--- src/rtl/pwm_ctrl.sv ---
// pwm_ctrl -- register front end for the downstream pwm generator.
//
// Bus writes land in shadow registers immediately. The live outputs that feed
// the pwm (period, polarity, duty_cycle) pick up the shadows only on the last
// clock of a PWM period, so a waveform period is never cut short or stretched
// by a mid-period update. The live enable is the exception: it follows CTRL
// writes on the write edge, and disabling also restarts the mirror counter.
//
// Build option: define PWM_CTRL_RAMP_EN to include the STEP register and the
// ramp engine. With the ramp engine, the live duty moves toward the target by
// at most STEP per period, so every enable soft-starts from 0. Without it,
// STEP reads as 0, and the live duty loads the target directly.
//
// Ports
//   clk          system clock, rising edge
//   rst          asynchronous active-high reset
//   wr_en        one-cycle write strobe
//   rd_en        one-cycle read strobe
//   addr         0 CTRL, 1 PERIOD, 2 DUTY (target), 3 STEP
//   wdata        write data
//   rdata        registered read data, held until the next read
//   rd_valid     one-cycle pulse qualifying rdata
//   en           live enable to pwm
//   period       live period to pwm
//   duty_cycle   live duty to pwm
//   polarity     live polarity to pwm
//   period_tick  high on the last clock of each PWM period
//   ramp_busy    registered (live duty != target)
//
// CTRL layout: bit0 en, bit1 polarity, bit2 ramp_busy (read only).
// COUNTER_WIDTH must be at least 3 so the CTRL read bits fit.

module pwm_ctrl #(
  parameter int COUNTER_WIDTH = 16
) (
  input  logic                     clk,
  input  logic                     rst,
  input  logic                     wr_en,
  input  logic                     rd_en,
  input  logic [1:0]               addr,
  input  logic [COUNTER_WIDTH-1:0] wdata,
  output logic [COUNTER_WIDTH-1:0] rdata,
  output logic                     rd_valid,
  output logic                     en,
  output logic [COUNTER_WIDTH-1:0] period,
  output logic [COUNTER_WIDTH-1:0] duty_cycle,
  output logic                     polarity,
  output logic                     period_tick,
  output logic                     ramp_busy
);

  localparam int W = COUNTER_WIDTH;

  localparam logic [1:0] ADDR_CTRL   = 2'd0;
  localparam logic [1:0] ADDR_PERIOD = 2'd1;
  localparam logic [1:0] ADDR_DUTY   = 2'd2;
  localparam logic [1:0] ADDR_STEP   = 2'd3;

  // Bus-visible state
  logic         en_reg, en_next;
  logic         pol_shadow_reg, pol_shadow_next;
  logic [W-1:0] period_shadow_reg, period_shadow_next;
  logic [W-1:0] target_reg, target_next;

  // Live outputs and mirror counter
  logic [W-1:0] period_reg, period_next;
  logic         pol_reg, pol_next;
  logic [W-1:0] duty_reg, duty_next;
  logic [W-1:0] cnt_reg, cnt_next;
  logic         busy_reg, busy_next;

  // Read port
  logic [W-1:0] rdata_reg, rdata_next;
  logic         rd_valid_reg;
  logic [W-1:0] rd_ctrl;

  logic         tick;

  assign tick = en_reg && (cnt_reg == period_reg);

`ifdef PWM_CTRL_RAMP_EN
  typedef enum logic [1:0] {
    RAMP_IDLE,
    RAMP_UP,
    RAMP_DOWN
  } ramp_state_t;

  ramp_state_t  state_reg, state_next;
  ramp_state_t  ramp_dir;
  logic [W-1:0] step_reg, step_next;
  logic [W:0]   ramp_sum;
  logic [W-1:0] ramp_gap;
  logic [W-1:0] ramp_value;
  logic         below, above;

  // Direction for the coming tick. The comparison is redone every tick, so a
  // target that moves past the live duty mid-ramp flips the direction.
  always_comb begin
    below    = duty_reg < target_reg;
    above    = duty_reg > target_reg;
    ramp_dir = RAMP_IDLE;
    unique case (state_reg)
      RAMP_UP:   ramp_dir = below ? RAMP_UP   : (above ? RAMP_DOWN : RAMP_IDLE);
      RAMP_DOWN: ramp_dir = above ? RAMP_DOWN : (below ? RAMP_UP   : RAMP_IDLE);
      default:   ramp_dir = below ? RAMP_UP   : (above ? RAMP_DOWN : RAMP_IDLE);
    endcase
  end

  // One step toward the target, clamped at the target. The sum has a carry
  // bit so a large step near full scale cannot wrap. STEP=0 jumps directly.
  always_comb begin
    ramp_sum   = {1'b0, duty_reg} + {1'b0, step_reg};
    ramp_gap   = duty_reg - target_reg;
    ramp_value = duty_reg;
    case (ramp_dir)
      RAMP_UP: begin
        if (step_reg == '0 || ramp_sum >= {1'b0, target_reg})
          ramp_value = target_reg;
        else
          ramp_value = ramp_sum[W-1:0];
      end
      RAMP_DOWN: begin
        if (step_reg == '0 || ramp_gap <= step_reg)
          ramp_value = target_reg;
        else
          ramp_value = duty_reg - step_reg;
      end
      default: ramp_value = duty_reg;
    endcase
  end
`endif

  // Shadow register updates from the bus
  always_comb begin
    en_next            = en_reg;
    pol_shadow_next    = pol_shadow_reg;
    period_shadow_next = period_shadow_reg;
    target_next        = target_reg;
`ifdef PWM_CTRL_RAMP_EN
    step_next          = step_reg;
`endif
    if (wr_en) begin
      case (addr)
        ADDR_CTRL: begin
          en_next         = wdata[0];
          pol_shadow_next = wdata[1];
        end
        ADDR_PERIOD: period_shadow_next = wdata;
        ADDR_DUTY:   target_next        = wdata;
        ADDR_STEP: begin
`ifdef PWM_CTRL_RAMP_EN
          step_next = wdata;
`endif
        end
        default: ;
      endcase
    end
  end

  // Live outputs, mirror counter and ramp state
  always_comb begin
    period_next = period_reg;
    pol_next    = pol_reg;
    duty_next   = duty_reg;
    cnt_next    = cnt_reg;
`ifdef PWM_CTRL_RAMP_EN
    state_next  = state_reg;
`endif
    if (!en_reg) begin
      // Nothing is running downstream, so there is no period to protect:
      // follow the shadows including any write on this same edge.
      period_next = period_shadow_next;
      pol_next    = pol_shadow_next;
      cnt_next    = '0;
`ifdef PWM_CTRL_RAMP_EN
      duty_next   = '0;
      state_next  = RAMP_IDLE;
`else
      duty_next   = target_next;
`endif
    end else begin
      cnt_next = tick ? '0 : cnt_reg + 1'b1;
      if (tick) begin
        // Commit the pre-write shadows; a write on this edge waits a period.
        period_next = period_shadow_reg;
        pol_next    = pol_shadow_reg;
`ifdef PWM_CTRL_RAMP_EN
        duty_next   = ramp_value;
        state_next  = (ramp_value == target_reg) ? RAMP_IDLE : ramp_dir;
`else
        duty_next   = target_reg;
`endif
      end
      // Disable acts at once: counter restarts and the duty drops to 0.
      if (!en_next) begin
        cnt_next   = '0;
        duty_next  = '0;
`ifdef PWM_CTRL_RAMP_EN
        state_next = RAMP_IDLE;
`endif
      end
    end
    busy_next = (duty_next != target_next);
  end

  // Read mux sees the pre-write register values
  always_comb begin
    rd_ctrl    = '0;
    rd_ctrl[0] = en_reg;
    rd_ctrl[1] = pol_shadow_reg;
    rd_ctrl[2] = busy_reg;
    rdata_next = rdata_reg;
    if (rd_en) begin
      case (addr)
        ADDR_CTRL:   rdata_next = rd_ctrl;
        ADDR_PERIOD: rdata_next = period_shadow_reg;
        ADDR_DUTY:   rdata_next = target_reg;
`ifdef PWM_CTRL_RAMP_EN
        ADDR_STEP:   rdata_next = step_reg;
`else
        ADDR_STEP:   rdata_next = '0;
`endif
        default:     rdata_next = '0;
      endcase
    end
  end

  always_ff @(posedge clk or posedge rst) begin
    if (rst) begin
      en_reg            <= 1'b0;
      pol_shadow_reg    <= 1'b0;
      period_shadow_reg <= '0;
      target_reg        <= '0;
      period_reg        <= '0;
      pol_reg           <= 1'b0;
      duty_reg          <= '0;
      cnt_reg           <= '0;
      busy_reg          <= 1'b0;
      rdata_reg         <= '0;
      rd_valid_reg      <= 1'b0;
`ifdef PWM_CTRL_RAMP_EN
      step_reg          <= '0;
      state_reg         <= RAMP_IDLE;
`endif
    end else begin
      en_reg            <= en_next;
      pol_shadow_reg    <= pol_shadow_next;
      period_shadow_reg <= period_shadow_next;
      target_reg        <= target_next;
      period_reg        <= period_next;
      pol_reg           <= pol_next;
      duty_reg          <= duty_next;
      cnt_reg           <= cnt_next;
      busy_reg          <= busy_next;
      rdata_reg         <= rdata_next;
      rd_valid_reg      <= rd_en;
`ifdef PWM_CTRL_RAMP_EN
      step_reg          <= step_next;
      state_reg         <= state_next;
`endif
    end
  end

  assign en          = en_reg;
  assign period      = period_reg;
  assign duty_cycle  = duty_reg;
  assign polarity    = pol_reg;
  assign period_tick = tick;
  assign ramp_busy   = busy_reg;
  assign rdata       = rdata_reg;
  assign rd_valid    = rd_valid_reg;

endmodule
--- config.mk ---
export PLATFORM = ihp-sg13g2
export DESIGN_NAME = pwm_ctrl
export DESIGN_NICKNAME = d
export VERILOG_FILES = /design/src/rtl/pwm_ctrl.sv
export SDC_FILE = /design/constraint.sdc
export NUM_CORES = 1
export LEC_CHECK = 0
export BUFFER_PORTS_ARGS = -buffer_cell sg13g2_buf_1
export CORE_MARGIN = 20
export CORE_UTILIZATION = 52
export CTS_CLUSTER_DIAMETER = 200
export DETAILED_ROUTE_END_ITERATION = 12
export GPL_ROUTABILITY_DRIVEN = 0
export HOLD_SLACK_MARGIN = 0.1
export PLACE_DENSITY = 0.84
export SLEW_MARGIN = 20
export SYNTH_ARGS = -nofsm -noshare
export SYNTH_HDL_FRONTEND = slang
export SYNTH_SLANG_ARGS = --single-unit
--- constraint.sdc ---
create_clock -name clk -period 2.4 [get_ports clk]
set_clock_uncertainty 0.2 [all_clocks]
set_input_delay 0.24 -clock clk [delete_from_list [all_inputs] [get_ports clk]]
set_output_delay 0.24 -clock clk [all_outputs]
set_load 0.05 [all_outputs]
## After elaboration in Yosys (flattened, before gate mapping)

Index checks and enable logic that the tools add are counted.

| storage, ports and cells | value |
|---|---|
| flip-flop bits (word level) | 101 |
| output and inout port bits | 53 |

| cells by class | value |
|---|---|
| mux-type cells | 19 |
| add/sub/neg operators | 1 |
| reductions and logical operators | 2 |
| equality and inequality tests | 6 |

Operator list:

| operator | number |
|---|---|
| $mux 16 | 12 |
| $pmux 16 s4 | 1 |
| $add 16x1->16 const B | 1 |
| $eq 16x16->1 | 1 |
| $ne 16x16->1 | 1 |
| $mux 1 | 6 |
| $eq 2x2->1 const B | 2 |
| $eq 2x1->1 const B | 1 |
| $logic_not 2->1 | 1 |
| $ne 2x1->1 const B | 1 |
| $logic_and 1x1->1 | 1 |

## Logic depth before layout (Yosys ltp)

Gate-level depths: netlist of the first run.

| depth | value |
|---|---|
| depth in word-level cells | 6 |
| mapped depth | 11 |

## Worst setup path after synthesis of the first run

OpenSTA, ideal clock, no wires.

| path | value |
|---|---|
| path kind | reg-to-reg |
| start point | register period_reg[6] (netlist: period[6]) |
| end point | register busy_reg (netlist: ramp_busy) |
| setup time | 128 ps |
| path slack | 490 ps |
| period minus slack after synthesis | 1910 ps |
| stages on the path, launching flop included | 10 |
| buffers on the path | 1 |
| arrival | 1581 ps |
| data required time | 2072 ps |
| cell sequence | dfrbpq_1 > xnor2_1 > nand4_1 > or3_2 > buf_8 > nor2_2 > mux2_1 > nor4_2 > and4_1 > nand3_1 |

| between the ends | value |
|---|---|
| cells in the longest elaborated chain, start to end | 6 |

RTL lines:

| element | line | RTL |
|---|---|---|
| start: declaration | 66 | `logic [W-1:0] period_reg, period_next;` |
| start signal: assignment | 250 | `period_reg <= period_next;` |
| $eq 16x16->1 | 79 | `assign tick = en_reg && (cnt_reg == period_reg);` |
| $logic_and 1x1->1 | 79 |  |
| $mux 16 | 183 | `if (tick) begin` |
| $mux 16 | 195 | `if (!en_next) begin` |
| $mux 16 | 169 | `if (!en_reg) begin` |
| $ne 16x16->1 | 203 | `busy_next = (duty_next != target_next);` |
| named net busy_next | 70 | `logic busy_reg, busy_next;` |
| end signal: assignment | 254 | `busy_reg <= busy_next;` |
| end: declaration | 70 |  |

The timed path passes the listed nets, and every way through them passes these cells.
A chain may end at the register's enable or synchronous reset.

## Final worst setup path of the first run

| path | value |
|---|---|
| start point | register cnt_reg[6] |
| end point | register busy_reg (netlist: ramp_busy) |

| between the ends | value |
|---|---|
| cells in the longest elaborated chain, start to end | 6 |

RTL lines:

| element | line | RTL |
|---|---|---|
| start: declaration | 69 | `logic [W-1:0] cnt_reg, cnt_next;` |
| start signal: assignment | 253 | `cnt_reg <= cnt_next;` |
| $eq 16x16->1 | 79 |  |
| $logic_and 1x1->1 | 79 |  |
| $mux 16 | 183 |  |
| $mux 16 | 195 |  |
| $mux 16 | 169 |  |
| $ne 16x16->1 | 203 |  |
| named net busy_next | 70 |  |

The timed path passes the listed nets, and every way through them passes these cells.

==> results.cfg, run 1 <==
[timing]
min_period_over_period = 0.904
setup_viol_count_final = 0
worst_slack_ns = 0.230
hold_violations = 0
drv_fanout = 1
max_slew_margin = 0.842
max_freq_mhz = 461
post-route-min-period_ns = 2.17
worst_pin_slew_ns = 0.395
rsz0062_at_grt = no
slew_viol_final = 0
finalSetupTns_ns = 0

[clock_network]
htreeDepth = 4
clkTransAtPathRegs_ns = 0.04
cts_made_buffers = 17
cts.sinks = 101
cts_tree = done
worstSkewPairLatency_ns = 0.34
cts_root_buf = buf_4
cts_resized = 0
cts_buffer_depth = 2

[worst_setup_path]
cp_common_cell = buf_1
critPathCapture = ramp_busy$_DFF_PP0_
crit_slowest_cell = or3_2
cp_cell_sequence = xnor2_1 > nand4_1 > or3_2 > buf_1 > buf_1 > o21ai_1 > a21oi_1 > a21o_1 > nor4_1 > nand3_1
critPathLaunchType = register
cp.depth = 10
cp_num_buf_inv = 2
crit_required_ns = 2.42
reg2reg_to = ramp_busy$_DFF_PP0_
max_stage_delay_ns = 0.29
startpoint = cnt_reg[6]$_DFF_PP0_
r2r_cells = 10
cp-end-kind = register
r2r-start = cnt_reg[6]$_DFF_PP0_
cp.arrival_ns = 2.19
r2r_slack_ns = 0.23
path_class = register to register
crit_fanout = 7
cp_top_family = simple AND/OR/NAND/NOR gates

[yosys]
syn_area_sq_mm = 0.00966
yosysTopAreaCell = dfrbpq_1
synthMostInstantiatedCell = dfrbpq_1
synthTopCellsByCount = dfrbpq_1 (101), nor2_1 (42), a21oi_1 (40)
ys_top_cells_by_area = dfrbpq_1 (51%), mux2_1 (7.1%), a21oi_1 (3.8%)
synth_seq_cells = 101
synth_top_cell_area_share = 0.512
synth_fp_nets = 555
avgSynthCellArea_sq_um = 18.1
ys.warnings.count = 1
synth_ff_type = dfrbpq_1
ys_seq_area_frac = 0.512
syn_inst = 533
synth.distinct_cells = 37

[routing]
wl_metal4_microns = 1400
drt-total-wl_microns = 21200
drcViolationCount = 0
dr.pass1.iters = 5
wl_metal2_microns = 10700
wl_per_cell_microns = 30.9
first_iter_violations = 354
ant_nets = 0
wl_metal3_microns = 9050
via_per_inst = 6.89
vias = 4723

[global_route]
grt_pass1_vias = 4635
grt_pass1_wl_microns = 32400
grt_max_degree = 17
grt_use_total = 0.0923
grt_overflow_total = 0
antenna_found_initial = 0

[floorplanning]
fp.dieW_microns = 176
ios = 75
tapCellCount = 0
die_area_sq_mm = 0.0311
coreArea_sq_mm = 0.0180
rows = 35
die_h_microns = 176
start_util = 0.538

[power_and_ir_drop]
intPower_mw = 3.53
irDropWorstVdd_mv = 11.2
combPwrFrac = 0.232
seq_power_share = 0.576
sw_frac_of_total = 0.281
cellLeakagePower_nw = 505
p_switching_mw = 1.38
design_power_total_mw = 4.90
clkPwrFrac = 0.192
power_density_mw_per_mm2 = 446

[cells_and_area]
area_growth_pct = 13.7
num-nets-final = 698
drive_gt1_frac = 0.0511
n_antenna_cell = 0
post-route-util = 0.611

[run_status]
violations = max-fanout violations
status = finished with violations

[placement]
numPortBuffers = 74
post-place-ws_ns = 0.329
dp_hpwl_microns = 16800

[worst_hold_path]
min_from = rdata[12]$_DFFE_PP0P_
worstHoldPathType = register to register

[job]
drv_cap = 0
## worst min-delay path: stages, from the launching register on
cell	delay, ns
dfrbpq_1	0.18
nor2_1	0.06
a21oi_1	0.03
## worst min path at each step
stage | slack, ns | depth (start not counted) | end
final | 0.10 | 2 | rdata[12]$_DFFE_PP0P_
after global routing | 0.12 | 2 | rdata[10]$_DFFE_PP0P_
after CTS | 0.10 | 2 | rdata[10]$_DFFE_PP0P_
after detailed placement | 0.09 | 2 | rdata[10]$_DFFE_PP0P_
after global placement | 0.08 | 2 | rdata[11]$_DFFE_PP0P_
after floorplan | 0.07 | 0 | rd_valid$_DFF_PP0_
## timing repair
| item | CTS | global route |
|---|---|---|
| setup buffers | 0 | 0 |
| hold buffers | 22 | 0 |
| hold endpoints to repair | 57 | 0 |
## per-stage QoR
| step | cells | area (sq um) | hold WS, ns |
|---|---|---|---|
| 4_1_cts | 685 | 11000 | 0.103 |
| 2_1_floorplan | 533 | 9660 | 0.0722 |
| 5_1_grt | 685 | 11000 | 0.119 |
| 3_3_place_gp | 635 | 10200 | 0.0841 |
| 6_report | 685 | 11000 | 0.104 |
| 3_5_place_dp | 635 | 10200 | 0.0915 |
## cells in the final DEF, fill, tap and decap left out, types with 2 or more instances in the layout
cell type / n
mux2_1: 38
nor2_1: 42
nand4_1: 23
dfrbpq_1: 101
a21oi_1: 40
xor2_1: 14
a21o_1: 7
and4_1: 8
nor2b_1: 6
and2_1: 15
nand2_1: 26
a22oi_1: 16
nand3_1: 39
nor4_1: 2
nor3_1: 14
dlygate4sd3_1: 22
nor4_2: 6
inv_1: 43
or2_1: 2
buf_1: 134
buf_8: 16
nor2_2: 2
o21ai_1: 20
buf_2: 4
and3_1: 3
a221oi_1: 13
xnor2_1: 19
buf_4: 2
## power groups by stage
stage                     registers [mW]  clock network, mW  logic, mW
after floorplan                     3.12                  0      0.518
after global placement              2.83                  0       1.09
after detailed placement            2.85                  0       1.11
after CTS                           2.82              0.949       1.14
after global routing                2.84               1.01       1.22
final                               2.82              0.943       1.14
## kinds of logic after synthesis
kind of cell | count (synthesis) | share of synthesized area
AOI/OAI and AO/OA | 97 | 0.105
xor gates and xnor gates | 33 | 0.0496
and+or+nand+nor | 195 | 0.192
DFF | 101 | 0.512
buffers and inverters | 69 | 0.0706
muxes | 38 | 0.0714
## per-layer routing
| layer | vias to the layer above | GRT usage | part of all wire |
|---|---|---|---|
| Metal3 | 237 | 0.138 | 0.43 |
| Metal4 | 0 | 0.00322 | 0.066 |
| Metal5 | - | 0 | 0 |
| Metal2 | 2212 | 0.240 | 0.51 |
| Metal1 | 2274 | - | - |
## layout make-up
| type | count | area [sq um] |
|---|---|---|
| clock buffers | 17 | 392 |
| clock inverters | 11 | 59.9 |
| fillers | 881 | 6980 |
| inverters | 32 | 174 |
| multi-input cells | 363 | 4030 |
| flip-flops and latches | 101 | 4950 |
| repair buffers | 161 | 1380 |
No activity file was read; power rests on OpenSTA's default activity.
==> run 2, diff against run 1 <==
- BUFFER_PORTS_ARGS: -buffer_cell sg13g2_buf_1 -> not set
- CORE_UTILIZATION: 52 -> 50
- DONT_BUFFER_PORTS: not set -> 1
- PLACE_DENSITY: 0.84 -> 0.76
==> results.cfg, run 2 (synthesis results as in run 1) <==
[run_status]
status = finished with violations
violations = max-fanout violations

[power_and_ir_drop]
cellLeakagePower_nw = 575
irDropWorstVdd_mv = 4.24
power_density_mw_per_mm2 = 497
design_power_total_mw = 5.43

[worst_setup_path]
crit_slowest_cell = nand3_1
path_class = register to register
critPathLaunchType = register
cp.arrival_ns = 2.16
crit_required_ns = 2.37
cp_cell_sequence = xor2_1 > nor4_2 > nand3_1 > buf_1 > o21ai_1 > a21oi_1 > nor4_2 > and4_1 > nand3_1
cp-end-kind = register
cp_num_buf_inv = 1
crit_fanout = 8
max_stage_delay_ns = 0.34
cp_top_family = simple AND/OR/NAND/NOR gates

[job]
drv_cap = 0

[global_route]
grt_pass1_wl_microns = 31600
antenna_found_initial = 0
grt_overflow_total = 0
grt_max_degree = 34
grt_use_total = 0.0886
grt_pass1_vias = 4395

[timing]
post-route-min-period_ns = 2.19
max_freq_mhz = 456
worst_pin_slew_ns = 0.354
setup_viol_count_final = 0
worst_slack_ns = 0.207
rsz0062_at_grt = no
finalSetupTns_ns = 0
min_period_over_period = 0.914
drv_fanout = 1
max_slew_margin = 0.859
slew_viol_final = 0
hold_violations = 0
whs_ns = 0.124

[clock_network]
cts_buffer_depth = 2
htreeDepth = 4
cts_tree = done
clkTransAtPathRegs_ns = 0.03
cts_root_buf = buf_8
cts_resized = 0
cts_hold_buf = 25
cts.sinks = 101
cts_setup_buffers = 0
worstSkewPairLatency_ns = 0.29
cts_made_buffers = 17

[floorplanning]
fp.dieW_microns = 179
coreArea_sq_mm = 0.0189
rows = 36
die_area_sq_mm = 0.0320
tapCellCount = 0
start_util = 0.512
die_h_microns = 179
ios = 75

[cells_and_area]
num-nets-final = 638
n_antenna_cell = 0
final_common_cell = dfrbpq_1
fillers = 959
layout_common_cells = dfrbpq_1 (101), buf_1 (72), inv_1 (43)
multi_input_area_sq_mm = 0.00403
stdcell_count = 625
post-route-util = 0.579
drive_gt1_frac = 0.0544
final_area_sq_mm = 0.0109
area_growth_pct = 13.1
regArea_sq_mm = 0.00495

[routing]
wl_per_cell_microns = 33.3
drcViolationCount = 0
wl_metal2_microns = 10300
wl_metal4_microns = 1060
via_per_inst = 7.12
dr.pass1.iters = 5
ant_nets = 0
wl_metal3_microns = 9420
vias = 4449
drt-total-wl_microns = 20800
first_iter_violations = 274

[placement]
dp.cells = 567
place_area_sq_mm = 0.00968
post-place-ws_ns = 0.288
numPortBuffers = 0
dp_hpwl_microns = 16500

[worst_hold_path]
worstHoldPathType = input pin to register
==> run 2: where the power goes <==
group | total, mW | switching, mW | internal, mW
clock network | 1.52 | 0.508 | 1.01
logic | 0.896 | 0.568 | 0.327
registers | 3.01 | 0.361 | 2.65
total | 5.43 | 1.44 | 3.99
==> run 2: layout make-up <==
| cell class | instances | area share |
|---|---|---|
| flip-flops and latches | 101 | 0.453 |
| multi-input cells | 363 | 0.369 |
| repair buffers | 101 | 0.0885 |
| clock buffers | 17 | 0.0686 |
| inverters | 32 | 0.0159 |
| clock inverters | 11 | 0.00548 |
==> run 2: routing by layer <==
layer	part of all wire	global-route usage
Metal2	0.49	0.221
Metal3	0.45	0.141
Metal5	0.0040	0
Metal4	0.051	0.00129
==> run 2: final timing paths <==
path                                        from              endpoint  slack (ns)  cells past startpoint
min in group asynchronous                    rst  cnt_reg[8]$_DFF_PP0_        0.45                      2
setup / recovery           cnt_reg[10]$_DFF_PP0_   ramp_busy$_DFF_PP0_        0.21                      9
hold reg to reg             cnt_reg[0]$_DFF_PP0_  cnt_reg[0]$_DFF_PP0_        0.14                      1
setup reg to reg           cnt_reg[10]$_DFF_PP0_   ramp_busy$_DFF_PP0_        0.21                      9
hold / removal                           addr[0]  rdata[4]$_DFFE_PP0P_        0.12                      3
max in group asynchronous                    rst  rdata[4]$_DFFE_PP0P_        0.83                      5
==> run 2: worst reg2reg max path, stage by stage, from the launching register on <==
cell and delay (ns):
dfrbpq_1 0.24, xor2_1 0.13, nor4_2 0.18, nand3_1 0.34, buf_1 0.23, o21ai_1 0.17, a21oi_1 0.13, nor4_2 0.19
and4_1 0.20, nand3_1 0.06
==> run 3, diff against run 2 <==
- MAX_ROUTING_LAYER: not set -> Metal4
==> results.cfg, run 3 (synthesis results as in run 1) <==
[run_status]
status = finished with violations
violations = max-fanout violations

[power_and_ir_drop]
cellLeakagePower_nw = 575
irDropWorstVdd_mv = 4.24
power_density_mw_per_mm2 = 497

[clock_network]
cts_setup_buffers = 0
htreeDepth = 4
cts_root_buf = buf_8
clkTransAtPathRegs_ns = 0.03
cts_tree = done
cts_buffer_depth = 2
cts.sinks = 101
cts_made_buffers = 17
worstSkewPairLatency_ns = 0.29

[routing]
via_per_inst = 7.17
wl_metal2_microns = 10200
wl_per_cell_microns = 33.2
vias = 4482
drt-total-wl_microns = 20800
routed.top_layer = Metal4
drcViolationCount = 0
first_iter_violations = 285
wl_metal4_microns = 1150
dr.pass1.iters = 5
wl_metal3_microns = 9440
ant_nets = 0

[global_route]
grt_overflow_total = 0
grt_pass1_wl_microns = 31700
antenna_found_initial = 0
grt_max_degree = 34
grt_pass1_vias = 4409
grt_use_total = 0.123

[floorplanning]
ios = 75
die_h_microns = 179
rows = 36
fp.dieW_microns = 179
start_util = 0.512
coreArea_sq_mm = 0.0189
die_area_sq_mm = 0.0320
tapCellCount = 0

[cells_and_area]
final_area_sq_mm = 0.0109
num-nets-final = 638
n_antenna_cell = 0
area_growth_pct = 13.1
final_common_cell = dfrbpq_1
post-route-util = 0.579
drive_gt1_frac = 0.0544
layout_common_cells = dfrbpq_1 (101), buf_1 (72), inv_1 (43)

[timing]
hold_violations = 0
worst_pin_slew_ns = 0.351
min_period_over_period = 0.897
rsz0062_at_grt = no
max_slew_margin = 0.860
whs_ns = 0.115
slew_viol_final = 0
setup_viol_count_final = 0
drv_fanout = 1
post-route-min-period_ns = 2.15
max_freq_mhz = 464
finalSetupTns_ns = 0

[worst_setup_path]
crit_fanout = 8
path_class = register to register
crit_required_ns = 2.37
critPathLaunchType = register
cp.arrival_ns = 2.12
cp-end-kind = register

[worst_hold_path]
worstHoldPathType = input pin to register

[placement]
place_area_sq_mm = 0.00968
dp_hpwl_microns = 16500
numPortBuffers = 0

[job]
drv_cap = 0
[run 3: cell counts in the layout (fill, tap and decap cells not counted)]
No cell type changed its count.
[run 3: final timing paths]
| path | from | to | slack [ns] | cells past startpoint |
|---|---|---|---|---|
| setup / recovery | cnt_reg[10]$_DFF_PP0_ | ramp_busy$_DFF_PP0_ | 0.25 | 9 |
| hold / removal | addr[0] | rdata[4]$_DFFE_PP0P_ | 0.11 | 3 |
| setup reg to reg | cnt_reg[10]$_DFF_PP0_ | ramp_busy$_DFF_PP0_ | 0.25 | 9 |
| hold reg to reg | cnt_reg[0]$_DFF_PP0_ | cnt_reg[0]$_DFF_PP0_ | 0.14 | 1 |
| max in group asynchronous | rst | rdata[4]$_DFFE_PP0P_ | 0.84 | 5 |
| min in group asynchronous | rst | cnt_reg[8]$_DFF_PP0_ | 0.45 | 2 |
[run 3: cell type report]
class                           instances  area [sq um]
Fill cell                             959          7950
Sequential cell                       101          4950
Multi-Input combinational cell        363          4030
Timing Repair Buffer                  101           967
Clock buffer                           17           749
Inverter                               32           174
Clock inverter                         11          59.9
[run 3: metal layers]
layer / vias to the layer above / track usage
Metal4: 0 / 0.000572
Metal2: 2127 / 0.222
Metal1: 2143 / -
Metal5: - / -
Metal3: 212 / 0.141
[run 3: critical path, stage by stage, from the launching register on]
cell      delay, ns
dfrbpq_1       0.24
xor2_1         0.12
nor4_2         0.18
nand3_1        0.34
buf_1          0.23
o21ai_1        0.17
a21oi_1        0.13
nor4_2         0.17
and4_1         0.20
nand3_1        0.06
[run 3: per-stage QoR]
stage	instances	worst slack (ns)	total power, mW
final	625	0.247	5.43
after detailed placement	567	0.288	3.88
after floorplan	533	0.0137	3.63
after global routing	625	0.101	5.61
after global placement	567	0.388	3.86
after CTS	620	0.276	5.44
[run 3: report_power, final]
group	internal (mW)	total [mW]	switching, mW
clock	1.01	1.52	0.510
sequential	2.65	3.01	0.361
combinational	0.327	0.894	0.567
[run 3: repair_timing]
| item | in CTS | in global routing |
|---|---|---|
| hold buffers | 25 | 0 |
| hold endpoints to repair | 88 | 0 |
| gates resized for setup | 0 | 0 |
